[src/rtl/mem_access_stage.sv]
//------------------------------------------------------------------------------
// mem_access_stage : MEM-stage controller; turns sub-word loads/stores into
//                    word accesses (RMW for byte/half stores) and fills MEM/WB.
// Optional feature macro: MISALIGN_TRAP_EN
// Revision: 1.0
//------------------------------------------------------------------------------
`timescale 1ns/1ps
`default_nettype none

module mem_access_stage #(
    parameter int WIDTH  = 32,
    parameter int REG_AW = 5
) (
    input  logic              clk,
    input  logic              reset,
    input  logic              ex_valid,
    input  logic              ex_memread,
    input  logic              ex_memwrite,
    input  logic [1:0]        ex_size,
    input  logic              ex_unsigned,
    input  logic [WIDTH-1:0]  ex_addr,
    input  logic [WIDTH-1:0]  ex_wdata,
    input  logic [REG_AW-1:0] ex_rd,
    input  logic              ex_regwrite,
    input  logic              ex_memtoreg,
    output logic              dmem_memwrite,
    output logic [WIDTH-1:0]  dmem_addr,
    output logic [WIDTH-1:0]  dmem_writedata,
    input  logic [WIDTH-1:0]  dmem_readdata,
    output logic              mem_stall,
    output logic              wb_valid,
    output logic              wb_regwrite,
    output logic              wb_memtoreg,
    output logic [REG_AW-1:0] wb_rd,
    output logic [WIDTH-1:0]  wb_rdata,
    output logic [WIDTH-1:0]  wb_alu
`ifdef MISALIGN_TRAP_EN
    ,
    output logic              wb_misalign
`endif
);

    typedef enum logic [0:0] {
        S_IDLE = 1'b0,
        S_RMW  = 1'b1
    } state_t;

    state_t             state_q, state_d;
    logic [WIDTH-1:0]   merge_q, merge_d;
    logic               wb_valid_q, wb_valid_d;
    logic               wb_regwrite_q, wb_regwrite_d;
    logic               wb_memtoreg_q, wb_memtoreg_d;
    logic [REG_AW-1:0]  wb_rd_q, wb_rd_d;
    logic [WIDTH-1:0]   wb_rdata_q, wb_rdata_d;
    logic [WIDTH-1:0]   wb_alu_q, wb_alu_d;
`ifdef MISALIGN_TRAP_EN
    logic               wb_misalign_q, wb_misalign_d;
`endif

    logic               is_store, is_load, is_sub, mis_access;
    logic [4:0]         byte_shift, half_shift;
    logic [7:0]         ld_byte;
    logic [15:0]        ld_half;
    logic [WIDTH-1:0]   load_ext, merged;
    logic               stall_c, memwrite_c;
    logic [WIDTH-1:0]   writedata_c;

    // Lane decode, load extension and store merge
    always_comb begin
        is_store   = ex_valid & ex_memwrite;
        is_load    = ex_valid & ex_memread & ~ex_memwrite;
        is_sub     = ~ex_size[1];
`ifdef MISALIGN_TRAP_EN
        mis_access = (is_store | is_load) &
                     (((ex_size == 2'b01) & ex_addr[0]) | (ex_size[1] & (|ex_addr[1:0])));
`else
        mis_access = 1'b0;
`endif
        byte_shift = {ex_addr[1:0], 3'b000};
        half_shift = {ex_addr[1], 4'b0000};
        ld_byte    = dmem_readdata[byte_shift +: 8];
        ld_half    = dmem_readdata[half_shift +: 16];
        case (ex_size)
            2'b00:   load_ext = {{(WIDTH-8){~ex_unsigned & ld_byte[7]}}, ld_byte};
            2'b01:   load_ext = {{(WIDTH-16){~ex_unsigned & ld_half[15]}}, ld_half};
            default: load_ext = dmem_readdata;
        endcase
        merged = dmem_readdata;
        if (ex_size == 2'b00) begin
            merged[byte_shift +: 8] = ex_wdata[7:0];
        end else begin
            merged[half_shift +: 16] = ex_wdata[15:0];
        end
    end

    always_comb begin
        state_d       = state_q;
        merge_d       = merge_q;
        stall_c       = 1'b0;
        memwrite_c    = 1'b0;
        writedata_c   = ex_wdata;
        wb_valid_d    = ex_valid;
        wb_regwrite_d = ex_valid & ex_regwrite & ~mis_access;
        wb_memtoreg_d = ex_memtoreg;
        wb_rd_d       = ex_rd;
        wb_alu_d      = ex_addr;
        wb_rdata_d    = is_load ? load_ext : '0;
`ifdef MISALIGN_TRAP_EN
        wb_misalign_d = mis_access;
`endif
        case (state_q)
            S_IDLE: begin
                if (is_store && !mis_access) begin
                    if (is_sub) begin
                        // Read phase: capture merged word, insert a bubble into MEM/WB
                        stall_c       = 1'b1;
                        merge_d       = merged;
                        state_d       = S_RMW;
                        wb_valid_d    = 1'b0;
                        wb_regwrite_d = 1'b0;
                        wb_memtoreg_d = 1'b0;
                        wb_rd_d       = '0;
                        wb_alu_d      = '0;
                        wb_rdata_d    = '0;
                    end else begin
                        memwrite_c = 1'b1;
                    end
                end
            end
            S_RMW: begin
                memwrite_c    = 1'b1;
                writedata_c   = merge_q;
                wb_regwrite_d = 1'b0;
                wb_rdata_d    = '0;
                state_d       = S_IDLE;
            end
            default: state_d = S_IDLE;
        endcase
    end

    always_ff @(posedge clk) begin
        if (reset) begin
            state_q       <= S_IDLE;
            merge_q       <= '0;
            wb_valid_q    <= 1'b0;
            wb_regwrite_q <= 1'b0;
            wb_memtoreg_q <= 1'b0;
            wb_rd_q       <= '0;
            wb_rdata_q    <= '0;
            wb_alu_q      <= '0;
`ifdef MISALIGN_TRAP_EN
            wb_misalign_q <= 1'b0;
`endif
        end else begin
            state_q       <= state_d;
            merge_q       <= merge_d;
            wb_valid_q    <= wb_valid_d;
            wb_regwrite_q <= wb_regwrite_d;
            wb_memtoreg_q <= wb_memtoreg_d;
            wb_rd_q       <= wb_rd_d;
            wb_rdata_q    <= wb_rdata_d;
            wb_alu_q      <= wb_alu_d;
`ifdef MISALIGN_TRAP_EN
            wb_misalign_q <= wb_misalign_d;
`endif
        end
    end

    // Reset abandons an in-flight RMW write
    assign dmem_memwrite  = memwrite_c & ~reset;
    assign dmem_addr      = ex_addr;
    assign dmem_writedata = writedata_c;
    assign mem_stall      = stall_c;
    assign wb_valid       = wb_valid_q;
    assign wb_regwrite    = wb_regwrite_q;
    assign wb_memtoreg    = wb_memtoreg_q;
    assign wb_rd          = wb_rd_q;
    assign wb_rdata       = wb_rdata_q;
    assign wb_alu         = wb_alu_q;
`ifdef MISALIGN_TRAP_EN
    assign wb_misalign    = wb_misalign_q;
`endif

endmodule

`default_nettype wire

[config.mk]
export PLATFORM = ihp-sg13g2
export DESIGN_NAME = mem_access_stage
export DESIGN_NICKNAME = d
export VERILOG_FILES = /design/src/rtl/mem_access_stage.sv
export SDC_FILE = /design/constraint.sdc
export NUM_CORES = 1
export LEC_CHECK = 0
export BUFFER_PORTS_ARGS = -buffer_cell sg13g2_buf_2
export CAP_MARGIN = 15
export CORE_ASPECT_RATIO = 1.5
export CORE_UTILIZATION = 50
export CTS_CLUSTER_SIZE = 6
export DETAILED_ROUTE_END_ITERATION = 8
export GPL_TIMING_DRIVEN = 1
export PLACE_DENSITY = 0.8
export SLEW_MARGIN = 0
export SYNTH_ARGS = -nofsm -noshare
export SYNTH_HDL_FRONTEND = slang
export SYNTH_SLANG_ARGS = --single-unit
[constraint.sdc]
create_clock -name clk -period 1.2 [get_ports clk]
set_clock_uncertainty 0.05 [all_clocks]
set_input_delay 0.06 -clock clk [delete_from_list [all_inputs] [get_ports clk]]
set_output_delay 0.06 -clock clk [all_outputs]
set_load 0.02 [all_outputs]
* After elaboration in Yosys (flattened, before gate mapping)
Index checks and enable logic that the tools add are counted. Widths: inputs -> output; s select.
Word-level totals: flip-flop bits (word level) 105, bits of input ports 111, output and inout bits 138, logic and storage cells 62
Operators by class: add/sub/neg operators 2, eq/ne operators 1, shifts and indexed selects 6, muxes and demuxes 31, bitwise gates (word level) 12, reductions and logical operators 2
Operators with widths (count):
- $mux 32 | 8
- $pmux 32 s2 | 2
- $bwmux 32 | 2
- $shift 16x7->32 const A | 1
- $shift 8x7->32 const A | 1
- $shiftx 16x7->32 | 1
- $shiftx 32x6->16 | 1
- $shiftx 32x6->8 | 1
- $shiftx 8x7->32 | 1
- $mux 5 | 3
- $neg 5->7 | 2
- $mux 1 | 13
- $and 1x1->1 | 7
- $pmux 1 s2 | 3
- $not 1->1 | 5
- $reduce_and 3->1 | 1
- $eq 2x1->1 const B | 1
- $logic_not 2->1 | 1

* Depth between registers and ports, before layout
Gate-level depths: netlist of the first run.
depth after elaboration 7, depth in mapped cells 10, mapped depth without buffers 5

* Worst setup path after synthesis of the first run
No wires, ideal clock.
kind register to register, start point register state_q, end point register wb_alu_q[10], in the netlist wb_alu[10], library setup time 116 ps, arrival time 877 ps, data required time 1034 ps, setup slack 157 ps, stages on the path, launching flop included 11, path buffers 5, period minus slack after synthesis 1043 ps, path through dfrbpq_1 > buf_8 > nand2b_1 > or2_1 > buf_8 > inv_8 > buf_16 > nor2_2 > buf_8 > buf_16 > and2_1
On the way: word-level cells in the longest chain between the ends 1
RTL lines:
- start, declared | line 48 | state_t state_q, state_d;
- start signal, assigned | line 155 | state_q <= state_d;
- $mux 32 | line 111 | case (state_q)
- end signal, assigned | line 162 | wb_alu_q <= wb_alu_d;
- end, declared | line 55 | logic [WIDTH-1:0] wb_alu_q, wb_alu_d;
Every way passes these cells. A chain may end at the register's enable or synchronous reset.

==> run metrics, run 1 <==
maximum vdd drop 15400 uV; row count 45; Tcrit/Tclk final 102%; CTS tree done; Buffers on Ports between 200 and 250; synthesized area 10100 um2; top_reg_cell synth dfrbpq_1; # setup viols final 5; Area Growth Syn to Fin 47.4%; startpoint types input pin; CP Cell Sequence dlygate4sd3_1 -> buf_2 -> nand2b_2 -> nor4_2 -> nand4_1 -> buf_1 -> buf_1 -> nand3_1; Yosys Warn Count 1; final hold slack 27.8 ps; multi-input logic area between 3000 and 4000 um2; Min Clock Period, post-route 1220 ps; core area 19700 um2; max-fanout violation count 1; DP Wirelength between 20 and 25 mm; clk slew on worst S/H paths 30 ps; fmax 0.820 GHz; Via Count 5884; worst r2r src state_q$_SDFF_PP0_; Placer Congestion 0.633; vias in the first global route 5709; Detail Route Metal3 WL ~13 mm; CP max stage delay around 390 ps; FF-to-FF End merge_q[4]$_SDFFE_PP0P_; Hold WC Path Type input pin to flip-flop; Arr. time, crit path 1350 ps; Ports 249; routed vias/inst 5.84; total track usage roughly 13%; ant diodes 0; Metal4 wire len 2.27 mm; FF/Latch Area 5140 um2; initial antenna violation count 0; CTS buffer count 17; TritonRoute pass-1 iters 5; slowest CP cell dlygate4sd3_1; maximum clock path buffer count 2; CP Max Fanout 7; TritonCTS Sinks 105; Crit. path cell count 8; total gr overflow 0; Well-Tap Cells 0; Syn Inst Count approximately 570; failing checks max-fanout violations, negative setup slack; pre-CTS WS 11.6 ps; Critical Path End wb_rdata[17]$_SDFF_PP0_; Worst R2R Setup Slack roughly 80 ps; WL Metal2 15.6 mm; drc violations 0; Worst Max-Slew Pin Slew 315 ps; # H-tree levels 4; Die W 151 um; Slew HR 87.4%; top cells by count, synth dfrbpq_1, buf_1, and2_1, o21ai_1, mux2_1; CP most frequent cell buf_1; Max-Cap Viols 0; CTS root buffer buf_8; Critical path buffers and inverters 4; post-synth top area share between 50 and 60%; fin. max-slew vios 0; critical path's top delay family buffers and inverters; crit path from reset; Initial Utilization about 51%; worst-skew pair later-pin latency about 290 ps; Routed Antenna Nets 0; Mapped Avg Cell Area roughly 18 um2; Final #Nets 1113; share of layout cells above drive strength 1 30.8%; Final Hold Fails 0; Starting DRT DRC Count 519; Synth area leader dfrbpq_1; Post-Route WL 31.1 mm; Lkg Pwr between 0.4 and 0.5 uW; first-pass GRT wire length 44.4 mm; most numerous cell in the Yosys netlist dfrbpq_1; Die Span Y 209 um; Final WS setup -20.1 ps; Die ar. about 32000 um2; Worst setup EP type flip-flop; pwr dens 613 nW/um2; Worst EP required around 1300 ps; worst setup path category input pin to flip-flop; pin count of the biggest net entering global routing 17; cells on worst reg2reg path 6; Netlist cell types 35; synthesized flop and latch total 105; status finished, violations left; post-DR wirelength/cell 30.9 um; register area share after synthesis 50.8%; top cells by area, synth dfrbpq_1, mux2_1, and2_1; fillcell total 812; RSZ-0062 raised after global routing yes
repair_timing:
action | in CTS | in global routing
endpoints found under the hold margin | 71 | 4
resized for setup | 12 | 16
endpoints found under the setup margin | 32 | 51
setup buffers | 0 | 1
hold buffers | 72 | 4
cloned | 0 | 0
pin swaps | 0 | 2
placed cells by master, fill, tap and decap left out, drive strengths merged:
master	count
and4	1
a21o	2
nand4	1
o21ai	43
nor2b	21
nand2b	6
nor4	18
a21oi	19
a221oi	7
and3	9
nand3b	17
and2	46
nor2	40
dlygate4sd3	76
or2	1
mux2	41
tiehi	105
or3	1
buf	336
nor3	33
nand2	23
dfrbpq	105
a22oi	18
nand3	25
inv	13
area by class of cell:
cell class | count | area share (%)
Multi-Input combinational cell | 372 | 26.5
Timing Repair Buffer | 395 | 28.3
Sequential cell | 105 | 34.5
Clock buffer | 17 | 5.02
Tie cell | 105 | 5.11
Clock inverter | 7 | 0.255
Inverter | 6 | 0.316
kinds of logic (layout without fill, tap and decap cells):
logic type      Yosys count  count (layout)  synth area share [%]
compound gates           89              89                  8.85
flops                   105             105                  50.8
mux                      41              41                  7.35
other cells               1             105                0.0717
buf+inv                  90             425                  10.3
simple gates            242             242                  22.6
flip-flops by register name, summed over array words and instances, names as in the netlist:
signal	cells
merge_q	32
wb_alu	32
wb_rdata	32
wb_rd	5
state_q	1
wb_memtoreg	1
wb_regwrite	1
wb_valid	1
metrics by stage:
step	power (uW)	utilization [%]	area [um2]	std cells	TNS (ps)
2_1_floorplan	5540	-	10900	672	0
3_3_place_gp	5910	64.6	12700	906	0
3_5_place_dp	5930	64.6	12700	906	0
4_1_cts	9110	74.9	14700	1002	0
5_1_grt	9400	75.8	14900	1007	-45.1
6_report	9140	75.8	14900	1007	-50.9
how the worst min path moves through the flow:
stage               slack [ps]                        to  cells after the start              from
finish                      30   merge_q[5]$_SDFFE_PP0P_                      3       ex_wdata[5]
CTS                          3  merge_q[22]$_SDFFE_PP0P_                      3       ex_wdata[6]
global route                20    wb_rdata[1]$_SDFF_PP0_                      3  dmem_readdata[1]
detailed placement         160       wb_rd[2]$_SDFF_PP0_                      2          ex_rd[2]
global placement           160       wb_rd[2]$_SDFF_PP0_                      2          ex_rd[2]
floorplan                  100     wb_alu[10]$_SDFF_PP0_                      1       ex_addr[10]
report_power, final:
group / total (uW) / internal (uW) / switching (uW)
combinational: 1180 / 558 / 620
clock: 3030 / 2010 / 1020
sequential: 4930 / 4900 / 35.5
total: 9140 / 7470 / 1670
worst reg2reg max path, stage by stage, from the launching register on:
cell and delay [ps]:
dfrbpq_1 190, nand2b_1 90, or2_2 180, buf_4 120
buf_2 110, nor3_1 170, nor4_2 90
per-layer routing:
layer   up-vias  GRT usage, %  share of wire, %
Metal1     2787             -                 -
Metal2     2758          32.5                50
Metal3      326          18.5                42
Metal4       13          1.12               7.3
Metal5        -         0.104              0.28
No activity file was read; power rests on OpenSTA's default activity.
==> inputs of run 2 (changes only) <==
CORE_UTILIZATION = 51   (was 50)
CTS_BUF_LIST = sg13g2_buf_2 sg13g2_buf_4 sg13g2_buf_8   (was default)
PLACE_DENSITY = 0.81   (was 0.8)
TNS_END_PERCENT = 1   (was default)
==> run metrics, run 2 (synthesis results as in run 1) <==
status finished, violations left; failing checks max-fanout violations; DP Area 12700 um2 (about the same); pwr dens 564 nW/um2 (-8.0%); # H-tree levels 4 (unchanged); startpoint types input pin; Sw Ratio 18.6% (+0.31 points); vias in the first global route 5617 (-1.6%); Routed Antenna Nets 0 (unchanged); Slew HR 87.8% (+0.36 points); TritonRoute pass-1 iters 7 (+2); Final Hold Fails 0 (unchanged); leading cell types in the layout, fill and taps excluded buf_2, dfrbpq_1, tiehi; fmax 0.867 GHz (+5.7%); CTS buffer count 17 (unchanged); share of layout cells above drive strength 1 31.3% (+0.54 points); Die Span Y 208 um (-0.82%); crit path from ex_valid; worst setup path category input pin to flip-flop; Die ar. 31100 um2 (-1.6%); CTS tree done; GR Util Metal2 30.7% (-1.8 points); Min Clock Period, post-route 1150 ps (-66.2 ps); Lkg Pwr 0.453 uW (+5.2%); NetSw 1470 uW (-12%); Max-Cap Viols 0 (unchanged); Buffers on Ports 248 (unchanged); global-route Metal4 utilization 1.14% (+0.027 points); drc violations 0 (unchanged); Metal4 wire len 2.11 mm (-7.1%); routed vias/inst 5.73 (-1.9%); Worst Max-Slew Pin Slew 306 ps (-9.03 ps); Die W 150 um (-0.76%); Power, Total 7910 uW (-13%); Starting DRT DRC Count 497 (-4.2%); final setup TNS 0 ps (+50.9 ps); Ports 249 (unchanged); CP Max Fanout 7 (unchanged); Placed Cells 907 (+0.11%); maximum clock path buffer count 2 (unchanged); WL Metal2 14.1 mm (-9.5%); worst-skew pair later-pin latency 230 ps (-60 ps); most common cell after layout, fill and taps aside buf_2; Final Cell Area 14000 um2 (-6.0%); Worst R2R Setup Slack 50 ps (-30 ps); Post-Route WL 28.5 mm (-8.3%); core area 19500 um2 (-0.83%); Hold WC Path Type input pin to flip-flop; Worst setup EP type flip-flop; total track usage 12.1% (-0.63 points); Tcrit/Tclk final 96.2% (-5.5 points); final hold slack 31.4 ps (+3.64 ps); Worst EP required 1260 ps (-70 ps); maximum vdd drop 7470 uV (-51%); Final #Nets 1086 (-2.4%); Internal 6440 uW (-14%); fin cells 980 (-2.7%); DP Wirelength 22.2 mm (-0.93%); ant diodes 0 (unchanged); Via Count 5619 (-4.5%); pin count of the biggest net entering global routing 17 (unchanged); post-DR wirelength/cell 29.1 um (-5.7%); Metal3 Use GR 18.0% (-0.52 points); Area Growth Syn to Fin 38.5%; first-pass GRT wire length 41.4 mm (-6.7%); row count 45 (unchanged); fin. max-slew vios 0 (unchanged); GR peak layer Metal2; clk slew on worst S/H paths 30 ps (about the same); RSZ-0062 raised after global routing yes; initial antenna violation count 0 (unchanged); total gr overflow 0 (unchanged); # setup viols final 0 (-5); clock share of power 24.0% (-9.2 points); Gate power share 13.7% (+0.8 points); worst r2r src state_q$_SDFF_PP0_; Detail Route Metal3 WL 12.3 mm (-6.4%); TritonCTS Sinks 105 (unchanged); max-fanout violation count 1 (unchanged); CTS root buffer buf_8; Arr. time, crit path 1220 ps (-130 ps); Flop pwr share 62.3% (+8.3 points); min-delay src ex_memwrite; Well-Tap Cells 0 (unchanged); Initial Utilization 51.9% (+0.43 points); Placer Congestion 0.624 (-1.5%)
run 2: changes by cell type in the layout (fill, tap and decap cells not counted), moves of 2 or more:
cell / before / now
dlygate4sd3_1: 76 / 47
buf_16: 16 / 0
buf_8: 11 / 23
buf_2: 258 / 263
nor4_1: 14 / 16
nor4_2: 4 / 2
run 2: routing by layer:
layer	vias up	part of all wire, %
Metal1	2730	-
Metal4	4	7.4
Metal3	279	43
Metal5	-	0.014
Metal2	2606	49
run 2: per-stage QoR:
step / worst slack, ps / utilization (%)
floorplan: 157 / -
global placement: 99.9 / 65.1
detailed placement: -0.993 / 65.1
CTS: -35.3 / 71.0
global route: -44.9 / 71.8
finish: 46.1 / 71.8
run 2: power by group through the flow:
stage | clock network [uW] | registers (uW) | logic, uW
floorplan | 0 | 5010 | 525
global placement | 0 | 4970 | 924
detailed placement | 0 | 4970 | 946
CTS | 1940 | 4930 | 1040
global route | 2050 | 4930 | 1160
finish | 1900 | 4930 | 1080
run 2: critical path: stages:
cell,delay (ps)
buf_2,70
dlygate4sd3_1,390
nand2b_2,80
nor4_2,160
nand4_1,140
buf_2,140
buf_1,120
nand3_1,60
run 2: final timing paths:
check / to / cells after the start
max reg2reg: merge_q[22]$_SDFFE_PP0P_ / 6
max: wb_rdata[21]$_SDFF_PP0_ / 8
min: wb_regwrite$_SDFF_PP0_ / 3
min reg2reg: merge_q[27]$_SDFFE_PP0P_ / 2
run 2: layout make-up:
cell class,count,area (um2)
clock buffer,17,401
clock inverter,7,38.1
fill,875,5500
inverter,6,47.2
multi-input combinational,372,3920
sequential,105,5140
tie,105,762
timing repair buffer,368,3700
run 2: what timing repair did:
action / CTS / global route
endpoints found under the setup margin: 17 / 60
resized for setup: 4 / 14
gates cloned: 0 / 0
setup buffers: 0 / 2
hold buffers: 43 / 4
pin swaps: 0 / 1
endpoints found under the hold margin: 45 / 4
==> inputs of run 3 (changes only) <==
==> constraint.sdc (replaced) <==
create_clock -name clk -period 1.2 [get_ports clk]
set_clock_uncertainty 0.05 [all_clocks]
set_input_delay 0.12 -clock clk [delete_from_list [all_inputs] [get_ports clk]]
set_output_delay 0.12 -clock clk [all_outputs]
set_load 0.02 [all_outputs]
==> run metrics, run 3 (synthesis results as in run 1) <==
Well-Tap Cells 0 (unchanged); RSZ-0062 raised after global routing no; Lkg Pwr 0.452 uW (-0.19%); Post-Route WL 28.5 mm (about the same); CTS root buffer buf_8; Metal4 wire len 2.02 mm (-4.5%); row count 45 (unchanged); drc violations 0 (unchanged); startpoint types flip-flop; Placer Congestion 0.620 (-0.58%); routed vias/inst 5.68 (-0.99%); # setup viols final 0 (unchanged); total gr overflow 0 (unchanged); TritonRoute pass-1 iters 5 (-2); initial antenna violation count 0 (unchanged); DP Area 12800 um2 (+0.51%); first-pass GRT wire length 41.7 mm (+0.56%); Hold WC Path Type input pin to flip-flop; NetSw 1480 uW (+0.79%); CP Max Fanout 7 (unchanged); Detail Route Metal3 WL 12.5 mm (+1.6%); total track usage 12.2% (+0.042 points); clock share of power 24.1% (about the same); Area Growth Syn to Fin 37.4%; Worst Max-Slew Pin Slew 309 ps (+3.35 ps); Die ar. 31100 um2 (unchanged); vias in the first global route 5584 (-0.59%); Setup Buffers After CTS 0 (unchanged); CTS buffer count 17 (unchanged); post-DR wirelength/cell 29.4 um (+1.1%); fin. max-slew vios 0 (unchanged); maximum clock path buffer count 2 (unchanged); Ports 249 (unchanged); Buffers on Ports 248 (unchanged); clk slew on worst S/H paths 30 ps (about the same); share of layout cells above drive strength 1 32.0% (+0.67 points); Arr. time, crit path 1170 ps (-50 ps); Worst setup EP type flip-flop; TritonCTS Sinks 105 (unchanged); Tcrit/Tclk final 92.4% (-3.7 points); Internal 6430 uW (-0.16%); status finished, violations left; leading cell types in the layout, fill and taps excluded buf_2, tiehi, dfrbpq_1; Flop pwr share 62.3% (about the same); Final #Nets 1075 (-1.0%); failing checks max-fanout violations; Final Cell Area 13900 um2 (-0.82%); maximum vdd drop 8350 uV (+12%); Max-Cap Viols 0 (unchanged); final setup TNS 0 ps (unchanged); Min Clock Period, post-route 1110 ps (-44.6 ps); Slew HR 87.7% (-0.13 points); worst-skew pair later-pin latency 230 ps (about the same); DR top layer Metal5; Sw Ratio 18.7% (+0.14 points); max-fanout violation count 1 (unchanged); final hold slack 43.0 ps (+11.6 ps); WL Metal2 14.0 mm (-0.82%); # H-tree levels 4 (unchanged); Routed Antenna Nets 0 (unchanged); pin count of the biggest net entering global routing 17 (unchanged); Die W 150 um (unchanged); Initial Utilization 51.9% (unchanged); pwr dens 569 nW/um2 (+0.84%); Starting DRT DRC Count 535 (+7.6%); ant diodes 0 (unchanged); Worst EP required 1260 ps (about the same); Gate power share 13.6% (about the same); most common cell after layout, fill and taps aside buf_2; fmax 0.901 GHz (+4.0%); Die Span Y 208 um (unchanged); fin cells 969 (-1.1%); Placed Cells 908 (+0.11%); CTS tree done; Final Hold Fails 0 (unchanged); core area 19500 um2 (unchanged); worst setup path category flip-flop to flip-flop; Via Count 5501 (-2.1%); DP Wirelength 22.8 mm (+2.5%)
## run 3: per-layer routing
metal	vias to the layer above	GRT usage, %
Metal1	2710	-
Metal3	267	18.2
Metal5	-	0
Metal4	5	1.13
Metal2	2519	30.7
## run 3: stage by stage
stage / power (uW) / util [%] / setup WS, ps
2_1_floorplan: 5540 / - / 157
3_3_place_gp: 5910 / 65.5 / 51.7
3_5_place_dp: 5930 / 65.5 / -60.9
5_1_grt: 8130 / 71.3 / 19.2
6_report: 7910 / 71.3 / 90.7
4_1_cts: 7900 / 71.0 / 21.1
## run 3: path summary, 6_finish.rpt
| check | cells past startpoint | slack, ps | endpoint | start |
|---|---|---|---|---|
| setup / recovery | 5 | 90 | wb_rdata[22]$_SDFF_PP0_ | state_q$_SDFF_PP0_ |
| hold / removal | 3 | 40 | wb_valid$_SDFF_PP0_ | ex_valid |
| setup reg to reg | 5 | 90 | wb_rdata[22]$_SDFF_PP0_ | state_q$_SDFF_PP0_ |
| hold reg to reg | 2 | 260 | merge_q[24]$_SDFFE_PP0P_ | merge_q[24]$_SDFFE_PP0P_ |
## run 3: cell type report
cell class,instances,area [um2]
tie cells,105,762
inverters,6,47.2
clock inverters,7,38.1
multi-input cells,372,3940
fillers,893,5610
clock buffers,17,401
flip-flops and latches,105,5150
repair buffers,357,3570
## run 3: what timing repair did
item / 4_1_cts / 5_1_grt
pin swaps: 0 / 1
gates resized for setup: 11 / 9
hold endpoints to repair: 37 / 0
endpoints found under the setup margin: 32 / 63
hold buffers: 37 / 0
## run 3: worst max-delay path, cell delays in order, from the launching register on
cell	delay [ps]
dfrbpq_2	200
buf_1	110
nor4_2	170
nand4_1	240
buf_2	180
nand3_1	50
## run 3: power groups by stage
stage,combinational (uW),sequential (uW),clock (uW)
finish,1070,4930,1910
global route,1150,4930,2050
CTS,1040,4930,1940
detailed placement,959,4970,0
global placement,938,4970,0
floorplan,525,5010,0
